**src/rtl/ysyx_22050078_lsu_pkg.sv**
```systemverilog
// ============================================================================
// ysyx_22050078_lsu_pkg : LSU opcode encodings, FSM states and opcode helpers
// Revision: 1.0
// ============================================================================
`default_nettype none

package ysyx_22050078_lsu_pkg;

  localparam int LSU_OPT_WIDTH = 4;

  localparam logic [3:0] c_LSU_NONE = 4'd0;
  localparam logic [3:0] c_LSU_LB   = 4'd1;
  localparam logic [3:0] c_LSU_LH   = 4'd2;
  localparam logic [3:0] c_LSU_LW   = 4'd3;
  localparam logic [3:0] c_LSU_LD   = 4'd4;
  localparam logic [3:0] c_LSU_LBU  = 4'd5;
  localparam logic [3:0] c_LSU_LHU  = 4'd6;
  localparam logic [3:0] c_LSU_LWU  = 4'd7;
  localparam logic [3:0] c_LSU_SB   = 4'd8;
  localparam logic [3:0] c_LSU_SH   = 4'd9;
  localparam logic [3:0] c_LSU_SW   = 4'd10;
  localparam logic [3:0] c_LSU_SD   = 4'd11;

  localparam int LSU_ST_WIDTH = 2;
  localparam logic [1:0] c_ST_IDLE = 2'd0;
  localparam logic [1:0] c_ST_REQ  = 2'd1;
  localparam logic [1:0] c_ST_WAIT = 2'd2;
  localparam logic [1:0] c_ST_RESP = 2'd3;

  // Codes 12..15 fall in neither range, so they behave as NONE.
  function automatic logic lsu_is_load(input logic [3:0] opt);
    return (opt >= c_LSU_LB) && (opt <= c_LSU_LWU);
  endfunction

  function automatic logic lsu_is_store(input logic [3:0] opt);
    return (opt >= c_LSU_SB) && (opt <= c_LSU_SD);
  endfunction

endpackage

`default_nettype wire

```
**src/rtl/ysyx_22050078_lsu_align.sv**
```systemverilog
// ============================================================================
// ysyx_22050078_lsu_align : byte-lane mask/data alignment and load extraction
// Revision: 1.0
// ============================================================================
`default_nettype none

module ysyx_22050078_lsu_align
  import ysyx_22050078_lsu_pkg::*;
#(
  parameter int CPU_WIDTH = 64
) (
  input  logic [2:0]           i_off,
  input  logic [3:0]           i_opt,
  input  logic [CPU_WIDTH-1:0] i_rs2,
  input  logic [CPU_WIDTH-1:0] i_rdata,
  output logic [7:0]           o_wmask,
  output logic [CPU_WIDTH-1:0] o_wdata,
  output logic [CPU_WIDTH-1:0] o_load_data,
  output logic                 o_misaligned
);

  logic [7:0]           w_base_mask;
  logic [CPU_WIDTH-1:0] w_rshift;

  assign w_rshift = i_rdata >> {i_off, 3'b000};

  always_comb begin
    w_base_mask  = 8'h00;
    o_misaligned = 1'b0;
    o_load_data  = '0;
    case (i_opt)
      c_LSU_SB:  w_base_mask = 8'h01;
      c_LSU_SH: begin w_base_mask = 8'h03; o_misaligned = i_off[0];      end
      c_LSU_SW: begin w_base_mask = 8'h0F; o_misaligned = |i_off[1:0];   end
      c_LSU_SD: begin w_base_mask = 8'hFF; o_misaligned = |i_off;        end
      c_LSU_LB:  o_load_data = {{(CPU_WIDTH-8){w_rshift[7]}}, w_rshift[7:0]};
      c_LSU_LBU: o_load_data = {{(CPU_WIDTH-8){1'b0}}, w_rshift[7:0]};
      c_LSU_LH: begin
        o_load_data  = {{(CPU_WIDTH-16){w_rshift[15]}}, w_rshift[15:0]};
        o_misaligned = i_off[0];
      end
      c_LSU_LHU: begin
        o_load_data  = {{(CPU_WIDTH-16){1'b0}}, w_rshift[15:0]};
        o_misaligned = i_off[0];
      end
      c_LSU_LW: begin
        o_load_data  = {{(CPU_WIDTH-32){w_rshift[31]}}, w_rshift[31:0]};
        o_misaligned = |i_off[1:0];
      end
      c_LSU_LWU: begin
        o_load_data  = {{(CPU_WIDTH-32){1'b0}}, w_rshift[31:0]};
        o_misaligned = |i_off[1:0];
      end
      c_LSU_LD: begin
        o_load_data  = w_rshift;
        o_misaligned = |i_off;
      end
      default: ;
    endcase
  end

  // Lanes shifted past byte 7 fall off the 8-bit result.
  assign o_wmask = w_base_mask << i_off;
  assign o_wdata = lsu_is_store(i_opt) ? (i_rs2 << {i_off, 3'b000}) : '0;

endmodule

`default_nettype wire

```
**src/rtl/ysyx_22050078_lsu.sv**
```systemverilog
// ============================================================================
// ysyx_22050078_lsu : load/store stage with req/gnt/rvalid data-memory port
// Optional misaligned-access trap: define YSYX_22050078_LSU_MISALIGN_EN
// Revision: 1.0
// ============================================================================
`default_nettype none

module ysyx_22050078_lsu
  import ysyx_22050078_lsu_pkg::*;
#(
  parameter int CPU_WIDTH = 64,
  parameter int OPT_WIDTH = LSU_OPT_WIDTH,
  parameter int RD_WIDTH  = 5
) (
  input  logic                 clk,
  input  logic                 rst_n,
  input  logic                 i_valid,
  output logic                 o_ready,
  input  logic [CPU_WIDTH-1:0] i_exu_res,
  input  logic [CPU_WIDTH-1:0] i_rs2_data,
  input  logic [OPT_WIDTH-1:0] i_lsu_opt,
  input  logic [RD_WIDTH-1:0]  i_rd_idx,
  input  logic                 i_rd_wen,
  output logic                 o_valid,
  input  logic                 i_ready,
  output logic [CPU_WIDTH-1:0] o_wb_data,
  output logic [RD_WIDTH-1:0]  o_rd_idx,
  output logic                 o_rd_wen,
`ifdef YSYX_22050078_LSU_MISALIGN_EN
  output logic                 o_misalign,
`endif
  output logic                 o_mem_req,
  output logic                 o_mem_we,
  output logic [CPU_WIDTH-1:0] o_mem_addr,
  output logic [CPU_WIDTH-1:0] o_mem_wdata,
  output logic [7:0]           o_mem_wmask,
  input  logic                 i_mem_gnt,
  input  logic                 i_mem_rvalid,
  input  logic [CPU_WIDTH-1:0] i_mem_rdata
);

`ifdef YSYX_22050078_LSU_MISALIGN_EN
  localparam logic c_MISALIGN_EN = 1'b1;
`else
  localparam logic c_MISALIGN_EN = 1'b0;
`endif

  logic [LSU_ST_WIDTH-1:0] r_state;
  logic [2:0]              r_off;
  logic [OPT_WIDTH-1:0]    r_opt;

  logic                    w_accept;
  logic                    w_is_load;
  logic                    w_is_store;
  logic                    w_is_mem;
  logic                    w_trap;
  logic [2:0]              w_al_off;
  logic [OPT_WIDTH-1:0]    w_al_opt;
  logic [7:0]              w_wmask;
  logic [CPU_WIDTH-1:0]    w_wdata;
  logic [CPU_WIDTH-1:0]    w_load_data;
  logic                    w_misaligned;

  assign o_ready    = (r_state == c_ST_IDLE);
  assign w_accept   = i_valid & o_ready;
  assign w_is_load  = lsu_is_load(i_lsu_opt);
  assign w_is_store = lsu_is_store(i_lsu_opt);
  assign w_is_mem   = w_is_load | w_is_store;
  assign w_trap     = c_MISALIGN_EN & w_is_mem & w_misaligned;

  // In IDLE the aligner sees the incoming op; afterwards the latched one.
  assign w_al_off = o_ready ? i_exu_res[2:0] : r_off;
  assign w_al_opt = o_ready ? i_lsu_opt      : r_opt;

  ysyx_22050078_lsu_align #(
    .CPU_WIDTH (CPU_WIDTH)
  ) u_align (
    .i_off        (w_al_off),
    .i_opt        (w_al_opt),
    .i_rs2        (i_rs2_data),
    .i_rdata      (i_mem_rdata),
    .o_wmask      (w_wmask),
    .o_wdata      (w_wdata),
    .o_load_data  (w_load_data),
    .o_misaligned (w_misaligned)
  );

  always_ff @(posedge clk or negedge rst_n) begin
    if (!rst_n) begin
      r_state     <= c_ST_IDLE;
      r_off       <= '0;
      r_opt       <= '0;
      o_valid     <= 1'b0;
      o_wb_data   <= '0;
      o_rd_idx    <= '0;
      o_rd_wen    <= 1'b0;
      o_mem_req   <= 1'b0;
      o_mem_we    <= 1'b0;
      o_mem_addr  <= '0;
      o_mem_wdata <= '0;
      o_mem_wmask <= '0;
    end else begin
      case (r_state)
        c_ST_IDLE: begin
          if (w_accept) begin
            r_off    <= i_exu_res[2:0];
            r_opt    <= i_lsu_opt;
            o_rd_idx <= i_rd_idx;
            if (!w_is_mem || w_trap) begin
              o_wb_data <= i_exu_res;
              o_rd_wen  <= i_rd_wen & ~w_trap;
              o_valid   <= 1'b1;
              r_state   <= c_ST_RESP;
            end else begin
              o_mem_req   <= 1'b1;
              o_mem_we    <= w_is_store;
              o_mem_addr  <= {i_exu_res[CPU_WIDTH-1:3], 3'b000};
              o_mem_wdata <= w_wdata;
              o_mem_wmask <= w_wmask;
              o_rd_wen    <= i_rd_wen & ~w_is_store;
              r_state     <= c_ST_REQ;
            end
          end
        end
        c_ST_REQ: begin
          if (i_mem_gnt) begin
            o_mem_req <= 1'b0;
            if (o_mem_we) begin
              o_wb_data <= '0;
              o_valid   <= 1'b1;
              r_state   <= c_ST_RESP;
            end else begin
              r_state   <= c_ST_WAIT;
            end
          end
        end
        c_ST_WAIT: begin
          if (i_mem_rvalid) begin
            o_wb_data <= w_load_data;
            o_valid   <= 1'b1;
            r_state   <= c_ST_RESP;
          end
        end
        c_ST_RESP: begin
          if (i_ready) begin
            o_valid <= 1'b0;
            r_state <= c_ST_IDLE;
          end
        end
        default: r_state <= c_ST_IDLE;
      endcase
    end
  end

`ifdef YSYX_22050078_LSU_MISALIGN_EN
  always_ff @(posedge clk or negedge rst_n) begin
    if (!rst_n) begin
      o_misalign <= 1'b0;
    end else if (w_accept) begin
      o_misalign <= w_trap;
    end else if ((r_state == c_ST_RESP) && i_ready) begin
      o_misalign <= 1'b0;
    end
  end
`endif

endmodule

`default_nettype wire

```
**config.mk**
```make
export PLATFORM = ihp-sg13g2
export DESIGN_NAME = ysyx_22050078_lsu
export DESIGN_NICKNAME = d
export VERILOG_FILES = /design/src/rtl/ysyx_22050078_lsu_pkg.sv /design/src/rtl/ysyx_22050078_lsu_align.sv /design/src/rtl/ysyx_22050078_lsu.sv
export SDC_FILE = /design/constraint.sdc
export NUM_CORES = 1
export LEC_CHECK = 0
export BUFFER_PORTS_ARGS = -buffer_cell sg13g2_buf_2
export CAP_MARGIN = 20
export CORE_MARGIN = 24
export CORE_UTILIZATION = 45
export DETAILED_ROUTE_END_ITERATION = 10
export PLACE_DENSITY = 0.71
export SLEW_MARGIN = 0
export SYNTH_ARGS = -nofsm -noshare
export SYNTH_HDL_FRONTEND = slang
export SYNTH_SLANG_ARGS = --single-unit
```
**constraint.sdc**
```tcl
create_clock -name clk -period 2.9 [get_ports clk]
set_input_delay 0 -clock clk [delete_from_list [all_inputs] [get_ports clk]]
set_output_delay 0 -clock clk [all_outputs]
set_load 0.1 [all_outputs]
```
==> results of run 1 <==
-- cell type report --
cell class                      count  area share
Clock buffer                       33      0.0454
Clock inverter                      1    0.000178
Inverter                           86      0.0154
Multi-Input combinational cell    891       0.371
Sequential cell                   215       0.345
Tie cell                            3    0.000713
Timing Repair Buffer              705       0.222
-- cells in the mapped netlist (all sizes together) --
cell	number
and3	13
a21o	24
buf	128
or2	4
nor3	22
mux4	46
o21ai	123
inv	86
nand2b	11
xnor2	1
and2	10
a221oi	61
a22oi	122
nor2	79
dfrbpq	215
mux2	175
a21oi	44
nand2	125
nand4	1
tielo	1
nand3	19
nor2b	8
nor4	3
-- final timing paths --
path | from | endpoint
max in group asynchronous | rst_n | o_mem_addr[52]
hold reg to reg | o_mem_addr[46] | o_mem_addr[46]
setup / recovery | r_state[0] | o_mem_wdata[43]
setup reg to reg | r_state[0] | o_mem_wdata[43]
hold / removal | i_valid | o_mem_req
min in group asynchronous | rst_n | o_mem_wdata[57]
-- sequential cells by signal, summed over array words and instances (netlist names) --
signal and flops:
o_mem_wdata 64, r_state 2, o_rd_idx 5, o_mem_addr 61
o_mem_we 1, o_mem_wmask 8, r_opt 4, o_rd_wen 1
o_valid 1, o_mem_req 1, o_wb_data 64, r_off 3
-- logic make-up (layout without fill, tap and decap cells) --
kind of cell,after synthesis,after routing,synth area share
multiplexers,221,221,0.210
buffers and inverters,214,825,0.0655
XOR/XNOR,1,1,0.000620
AND/OR/NAND/NOR,295,295,0.101
AO/OA/AOI/OAI,374,374,0.172
flip-flops,215,215,0.450
other,1,3,0.000310
-- placed cells by master, fill, tap and decap left out, drive strengths merged, types with 11 or more instances in the layout --
| master | Yosys | routed |
|---|---|---|
| o21ai | 123 | 123 |
| mux2 | 175 | 175 |
| dlygate4sd3 | 0 | 101 |
| nor3 | 22 | 22 |
| a221oi | 61 | 61 |
| dfrbpq | 215 | 215 |
| and3 | 13 | 13 |
| nand3 | 19 | 19 |
| nand2b | 11 | 11 |
| nor2 | 79 | 79 |
| buf | 128 | 637 |
| inv | 86 | 87 |
| a21o | 24 | 24 |
| a21oi | 44 | 44 |
| a22oi | 122 | 122 |
| nand2 | 125 | 125 |
| mux4 | 46 | 46 |
-- worst max-delay path, delay by kind of cell, from the launching register on --
kind	cells	cell delay [ps]
buffers and inverters	4	1050
multiplexers	3	710
flip-flops	1	250
AO/OA/AOI/OAI	2	220
AND/OR/NAND/NOR	1	210
-- report_power, final --
part           switching (µW)  internal, µW  total [µW]
clock network             879          1520        2400
logic                    7710          3370       11100
registers                 552          5820        6370
total                    9150         10700       19900
-- through the flow --
stage / worst slack [ps] / instances / utilization / total power, µW / cell area (µm²)
finish: 357 / 1934 / 0.601 / 19900 / 30600
global route: 230 / 1934 / 0.601 / 20500 / 30600
CTS: 394 / 1934 / 0.601 / 19700 / 30600
detailed placement: 404 / 1799 / 0.541 / 17200 / 27500
global placement: 517 / 1799 / 0.541 / 17100 / 27500
floorplan: 872 / 1323 / - / 14600 / 23400
-- layer usage --
| layer | up-vias | track usage | part of all wire |
|---|---|---|---|
| Metal2 | 6620 | 0.306 | 0.46 |
| Metal4 | 8 | 0.00868 | 0.071 |
| Metal3 | 716 | 0.218 | 0.47 |
| Metal1 | 6272 | - | - |
| Metal5 | - | 0 | 0.00024 |
-- what timing repair did --
action,CTS,global route
hold buffers,101,0
endpoints found under the hold margin,147,0
endpoints found under the setup margin,0,0
==> flow_summary.json, run 1 <==
{
  "status": "complete, no violations",
  "route.layer.metal2.wl_mm": 37.0,
  "cts_tree": "built",
  "finClkSkew_ps": 4.64,
  "core_mm2": 0.0508,
  "fin_tns_setup_ps": 0,
  "dp_hpwl_mm": 65.8,
  "finalHoldViolations": 0,
  "hp-class": "in2reg",
  "r2r_slack_ps": 360,
  "wl_per_cell_um": 41.2,
  "critPathCaptureType": "flop",
  "ios": 418,
  "ys_seq_area_frac": 0.450,
  "area_delta_synth_final_pct": 30.5,
  "fp.dieH_um": 276,
  "drcViolationCount": 0,
  "tightest_slew_ps": 652,
  "synth_cells": 1321,
  "portBuffers": 414,
  "crit_top_cell": "buf_1",
  "reg2reg_depth": 10,
  "drv_fanout": 0,
  "fmax_mhz": 393,
  "crit_required_ps": 3080,
  "period_minus_slack_ps": 2540,
  "slowest_stage": "mux2_1",
  "p_leak_uw": 1.51,
  "final_max_slew_viol_count": 0,
  "start_util": 0.461,
  "grt_pass1_wl_mm": 112,
  "htree_levels": 2,
  "synth.avg_cell_area_um2": 17.7,
  "crit_type": "reg2reg",
  "setup_violations": 0,
  "cts_buffers": 32,
  "ys_top_cells_by_area": "dfrbpq_1 45%, mux2_1 14%, mux4_1 7.5%",
  "post_cts_resized": 0,
  "crit_fanout": 8,
  "yosysUniqueCellTypes": 28,
  "wl_metal4_mm": 5.66,
  "multiInputGateArea_mm2": 0.0113,
  "synth.top_cell.area_share": 0.450,
  "rsz0062_at_grt": "false",
  "syn-cell-area_mm2": 0.0234,
  "dieArea_mm2": 0.0763,
  "antenna_found_initial": 0,
  "die_w_um": 276,
  "clkSinkCount": 215,
  "synth_seq_cells": 215,
  "ir_drop_mv": 7.58,
  "dr.pass1.iters": 5,
  "fillers": 2583,
  "grt_pass1_vias": 13447,
  "route.metal3.wl_mm": 37.1,
  "whs_path_depth": 4,
  "globalplace.congestion": 0.610,
  "grt_max_degree": 9,
  "post-route-period-util": 0.877,
  "path_cells": "or2_1, mux2_1, buf_1, buf_1, buf_1, buf_1, mux2_1, mux2_1, a22oi_1, o21ai_1",
  "clockRootBuffer": "buf_8",
  "nNetsFinal": 2142,
  "ys_warn_count": 1,
  "cts_setup_buffers": 0,
  "drv_cap": 0,
  "nWellTaps": 0,
  "cts.clk_slew.worst_paths_ps": 30,
  "postRouteAntennaNets": 0,
  "grt.total_usage": 0.131,
  "antennaDiodeCount": 0,
  "vias": 13616,
  "clockBufferDepth": 3,
  "drive_gt1_frac": 0.233,
  "insertion_delay_ps": 310,
  "startpoint_type": "flop",
  "max_slew_margin": 0.740,
  "cp.arrival_ps": 2720,
  "yosys.area.top_type": "dfrbpq_1",
  "vias_per_cell": 7.04,
  "slowest_delay_ps": 320,
  "drt-initial-drc-count": 1151,
  "rows": 59,
  "p_per_area_mw_per_mm2": 650,
  "routed_wl_mm": 79.7,
  "whs_ps": 43.6,
  "grt-ovfl-total": 0,
  "regArea_mm2": 0.0105
}
Note: power is estimated with default switching activity, not from simulation.
==> run 2: changes to the inputs <==
--- a/config.mk
+++ b/config.mk
@@ -10,8 +10,10 @@
 export CORE_MARGIN = 24
 export CORE_UTILIZATION = 45
 export DETAILED_ROUTE_END_ITERATION = 10
-export PLACE_DENSITY = 0.71
+export GPL_ROUTABILITY_DRIVEN = 0
+export PLACE_DENSITY = 0.7
 export SLEW_MARGIN = 0
 export SYNTH_ARGS = -nofsm -noshare
 export SYNTH_HDL_FRONTEND = slang
+export SYNTH_HIERARCHICAL = 1
 export SYNTH_SLANG_ARGS = --single-unit
==> flow_summary.json, run 2 <==
{
  "path_cells": "nor2_2, mux2_1, buf_1, buf_1, buf_1, buf_1, buf_1, mux4_1, a22oi_1, nor2_1, mux2_1",
  "setup_violations": 0,
  "crit_fanout": 8,
  "place_inst": 1837,
  "start_util": 0.461,
  "p_total_uw": 21300,
  "nWellTaps": 0,
  "ir_drop_mv": 7.24,
  "antennaDiodeCount": 0,
  "wl_metal4_mm": 3.30,
  "dieArea_mm2": 0.0828,
  "layoutNonFillerInstCount": 1952,
  "finalHoldViolations": 0,
  "cts_tree": "built",
  "rsz0062_at_grt": "false",
  "tightest_slew_ps": 527,
  "final_common_cell": "buf_2",
  "antenna_found_initial": 0,
  "crit_required_ps": 3100,
  "final_cell_mix": "424 x buf_2, 355 x mux2_1, 215 x dfrbpq_1, 198 x buf_1, 107 x a22oi_1",
  "drv_fanout": 0,
  "p_leak_uw": 1.75,
  "drive_gt1_frac": 0.239,
  "dr.pass1.iters": 5,
  "grt.total_usage": 0.115,
  "final_max_slew_viol_count": 0,
  "ios": 418,
  "grt_pass1_wl_mm": 107,
  "startpoint_type": "flop",
  "max_slew_margin": 0.790,
  "status": "complete, no violations",
  "finClkSkew_ps": 16.3,
  "cts_buffers": 32,
  "grt_pass1_vias": 13179,
  "die_w_um": 288,
  "post_cts_resized": 0,
  "syn-cell-area_mm2": 0.0259,
  "crit_top_cell": "buf_1",
  "slowest_delay_ps": 290,
  "stdcell_area_mm2": 0.0322,
  "post-route-period-util": 0.889,
  "nNetsFinal": 2160,
  "place_area_mm2": 0.0295,
  "clockBufferDepth": 3,
  "grt-ovfl-total": 0,
  "fp.dieH_um": 288,
  "routed_wl_mm": 75.8,
  "cts.clk_slew.worst_paths_ps": 30,
  "cp.arrival_ps": 2780,
  "vias_per_cell": 6.55,
  "crit_type": "reg2reg",
  "grt_max_degree": 9,
  "rows": 62,
  "portBuffers": 414,
  "vias": 12793,
  "htree_levels": 2,
  "reg.largest.list": "o_mem_wdata: 64 flops, o_wb_data: 64 flops, o_mem_addr: 61 flops",
  "fmax_mhz": 388,
  "clockRootBuffer": "buf_8",
  "period_minus_slack_ps": 2580,
  "route.metal3.wl_mm": 34.5,
  "p_per_area_mw_per_mm2": 660,
  "synth.avg_cell_area_um2": 19.2,
  "cp_num_buf_inv": 5,
  "slowest_stage": "buf_1",
  "hp-class": "in2reg",
  "drt-initial-drc-count": 844,
  "wl_per_cell_um": 38.8,
  "dp_hpwl_mm": 62.2,
  "ys_warn_count": 4,
  "postRouteAntennaNets": 0,
  "insertion_delay_ps": 310,
  "route.layer.metal2.wl_mm": 38.0,
  "core_mm2": 0.0561,
  "drcViolationCount": 0,
  "synth_cells": 1347,
  "crit_family": "buffers and inverters",
  "fillers": 2886,
  "critPathCaptureType": "flop",
  "drv_cap": 0,
  "clkSinkCount": 215,
  "fin_tns_setup_ps": 0,
  "area_delta_synth_final_pct": 24.6
}
[run 2: cell count changes in the layout (fill, tap and decap cells not counted), moves of 22 or more]
cell,before,now
and2_1,10,32
nor3_1,22,45
nand2_1,125,59
or2_1,4,26
mux2_1,175,355
or4_1,0,33
o21ai_1,123,24
a221oi_1,61,2
nor2_1,79,37
[run 2: through the flow]
step,worst slack (ps),hold WS [ps],util
after detailed placement,363,178,0.526
after global routing,169,15.4,0.574
after floorplan,538,97.0,-
after global placement,457,173,0.526
after CTS,372,0.115,0.574
final,321,21.4,0.574
[run 2: per-layer routing]
layer   GRT usage  share of wire  up-vias
Metal2      0.277           0.50     6082
Metal3      0.188           0.45      422
Metal5          0        0.00090        -
Metal1          -              -     6278
Metal4    0.00416          0.043       11
[run 2: what timing repair did]
action,4_1_cts,5_1_grt
hold buffers,81,0
setup buffers,0,0
hold endpoints to repair,123,0
[run 2: worst paths after layout]
check                         startpoint         endpoint  slack [ps]  cells past startpoint
hold / removal             i_rs2_data[0]   o_mem_wdata[0]          20                      4
max in group asynchronous          rst_n   o_mem_addr[51]        1930                      5
min in group asynchronous          rst_n     o_wb_data[9]         160                      2
setup / recovery              r_state[1]  o_mem_wdata[41]         320                     11
setup reg to reg              r_state[1]  o_mem_wdata[41]         320                     11
hold reg to reg                 o_rd_wen         o_rd_wen         280                      2
[run 2: layout make-up]
type	instances	area, µm²	area share
clock buffers	33	1390	0.0431
clock inverters	1	5.44	0.000169
inverters	95	519	0.0161
multi-input cells	901	13100	0.407
flip-flops and latches	215	10500	0.327
tie cells	3	21.8	0.000676
repair buffers	704	6630	0.206
[run 2: worst register-to-register path, stage delays in order (launching register included)]
cell and delay (ps):
dfrbpq_1 200, nor2_2 130, mux2_1 260, buf_1 240
buf_1 270, buf_1 240, buf_1 240, buf_1 290
mux4_1 300, a22oi_1 100, nor2_1 80, mux2_1 120
[run 2: power breakdown]
group / internal [µW] / switching, µW
clock network: 1520 / 863
logic: 4470 / 8050
registers: 5870 / 494
total: 11900 / 9410
==> run 3: changes to the inputs <==
--- a/config.mk
+++ b/config.mk
@@ -5,6 +5,7 @@
 export SDC_FILE = /design/constraint.sdc
 export NUM_CORES = 1
 export LEC_CHECK = 0
+export ABC_AREA = 1
 export BUFFER_PORTS_ARGS = -buffer_cell sg13g2_buf_2
 export CAP_MARGIN = 20
 export CORE_MARGIN = 24
==> flow_summary.json, run 3 <==
{
  "status": "complete, no violations",
  "slowest_stage": "o21ai_1",
  "clockRootBuffer": "buf_8",
  "clockBufferDepth": 3,
  "grt-ovfl-total": 0,
  "grt_pass1_wl_mm": 114,
  "place_inst": 2506,
  "ys_warn_count": 4,
  "finalHoldViolations": 0,
  "start_util": 0.455,
  "drv_fanout": 0,
  "cts_setup_buffers": 0,
  "slowest_delay_ps": 330,
  "critPathCaptureType": "flop",
  "vias": 15725,
  "core_mm2": 0.0555,
  "dieArea_mm2": 0.0811,
  "p_total_uw": 19600,
  "final_cell_mix": "542 x nand2_1, 422 x buf_2, 366 x o21ai_1, 266 x inv_1, 235 x buf_1",
  "drive_gt1_frac": 0.183,
  "drv_cap": 0,
  "max_slew_margin": 0.795,
  "nNetsFinal": 2836,
  "wl_per_cell_um": 30.1,
  "startpoint_type": "flop",
  "insertion_delay_ps": 320,
  "fp.dieH_um": 285,
  "hold_buffers": 88,
  "dp_hpwl_mm": 65.8,
  "final_util": 0.574,
  "synth.avg_cell_area_um2": 12.6,
  "postRouteAntennaNets": 0,
  "hp-class": "in2reg",
  "cp_num_buf_inv": 7,
  "period_minus_slack_ps": 2640,
  "p_leak_uw": 1.67,
  "drcViolationCount": 0,
  "vias_per_cell": 5.98,
  "post-route-period-util": 0.912,
  "cts_tree": "built",
  "power_switching_uw": 9720,
  "setup_violations": 0,
  "internal_power_uw": 9840,
  "fin_tns_setup_ps": 0,
  "area_delta_synth_final_pct": 26.2,
  "cp.arrival_ps": 2830,
  "post_cts_resized": 0,
  "route.layer.metal2.wl_mm": 36.6,
  "die_w_um": 285,
  "p_per_area_mw_per_mm2": 614,
  "final_common_cell": "nand2_1",
  "crit_fanout": 8,
  "cts.clk_slew.worst_paths_ps": 30,
  "ios": 418,
  "fillers": 3153,
  "htree_levels": 2,
  "portBuffers": 414,
  "grt_max_degree": 9,
  "tightest_slew_ps": 514,
  "combinationalPowerShare": 0.573,
  "syn-cell-area_mm2": 0.0252,
  "pwr-share-clk": 0.123,
  "routed_wl_mm": 79.2,
  "clkSinkCount": 215,
  "wl_metal4_mm": 4.01,
  "rsz0062_at_grt": "false",
  "dr.pass1.iters": 5,
  "path_cells": "nor2_2, buf_1, buf_1, o21ai_1, buf_1, buf_1, a21oi_1, a21oi_1, nand2_1, nor2b_2, buf_1, buf_1, nand2_1, inv_1, o21ai_1, nand3_1, nand2_1",
  "drt-initial-drc-count": 1316,
  "grt.total_usage": 0.123,
  "crit_family": "buffers and inverters",
  "crit_required_ps": 3080,
  "layoutNonFillerInstCount": 2628,
  "antennaDiodeCount": 0,
  "reg.largest.list": "o_mem_wdata: 64 flops, o_wb_data: 64 flops, o_mem_addr: 61 flops",
  "crit_top_cell": "buf_1",
  "cts_buffers": 32,
  "finClkSkew_ps": 19.9,
  "nWellTaps": 0,
  "antenna_found_initial": 0,
  "final_max_slew_viol_count": 0,
  "grt_pass1_vias": 15530,
  "p_sw_frac": 0.497,
  "synth_cells": 1996,
  "fmax_mhz": 378,
  "crit_type": "reg2reg",
  "ir_drop_mv": 20.6,
  "p_seq_frac": 0.304,
  "rows": 62,
  "route.metal3.wl_mm": 38.5
}
## run 3: cell types whose count changed in the layout (fill, tap and decap cells not counted), sizes merged, moves of 66 or more
| cell | change |
|---|---|
| a22oi | -91 |
| inv | +178 |
| mux2 | -339 |
| nand2 | +489 |
| nand3 | +88 |
| nor2 | +66 |
| o21ai | +342 |
## run 3: metal layers
metal / part of all wire / vias to the layer above / GRT usage
Metal4: 0.051 / 10 / 0.00518
Metal3: 0.49 / 601 / 0.217
Metal2: 0.46 / 7365 / 0.276
Metal1: - / 7749 / -
Metal5: 0.00066 / - / 0
## run 3: layout make-up
type	count	area [µm²]	share of cell area
clock buffers	33	1390	0.0436
clock inverters	1	5.44	0.000171
inverters	273	1510	0.0474
multi-input cells	1357	11400	0.358
flip-flops and latches	215	10500	0.331
tie cells	3	21.8	0.000683
repair buffers	746	6990	0.219
## run 3: tightest hold or removal path: stages
cell and delay [ps]:
buf_2 70, nand2_2 120, inv_2 70, o21ai_1 60
## run 3: power by group through the flow
stage	clock network [µW]	logic, µW	registers, µW
2_1_floorplan	0	5200	9270
3_3_place_gp	0	10800	5930
3_5_place_dp	0	10900	5950
4_1_cts	2410	11000	5930
5_1_grt	2510	12000	6010
6_report	2410	11200	5940
## run 3: metrics by stage
step,area (µm²),hold WS [ps],worst slack [ps]
4_1_cts,31900,16.9,318
6_report,31900,40.4,255
5_1_grt,31900,44.3,68.0
3_3_place_gp,29000,182,477
2_1_floorplan,25300,97.0,724
3_5_place_dp,29000,187,346
## run 3: path summary, 6_finish.rpt
path                                 from               to  slack, ps  depth (start not counted)
min reg2reg                o_mem_wdata[4]   o_mem_wdata[4]        280                          2
min in group asynchronous           rst_n    o_wb_data[22]        100                          2
min                               i_valid         r_opt[3]         40                          4
max in group asynchronous           rst_n  o_mem_wdata[31]       1930                          5
max reg2reg                    r_state[0]    o_wb_data[38]        260                         17
max                            r_state[0]    o_wb_data[38]        260                         17
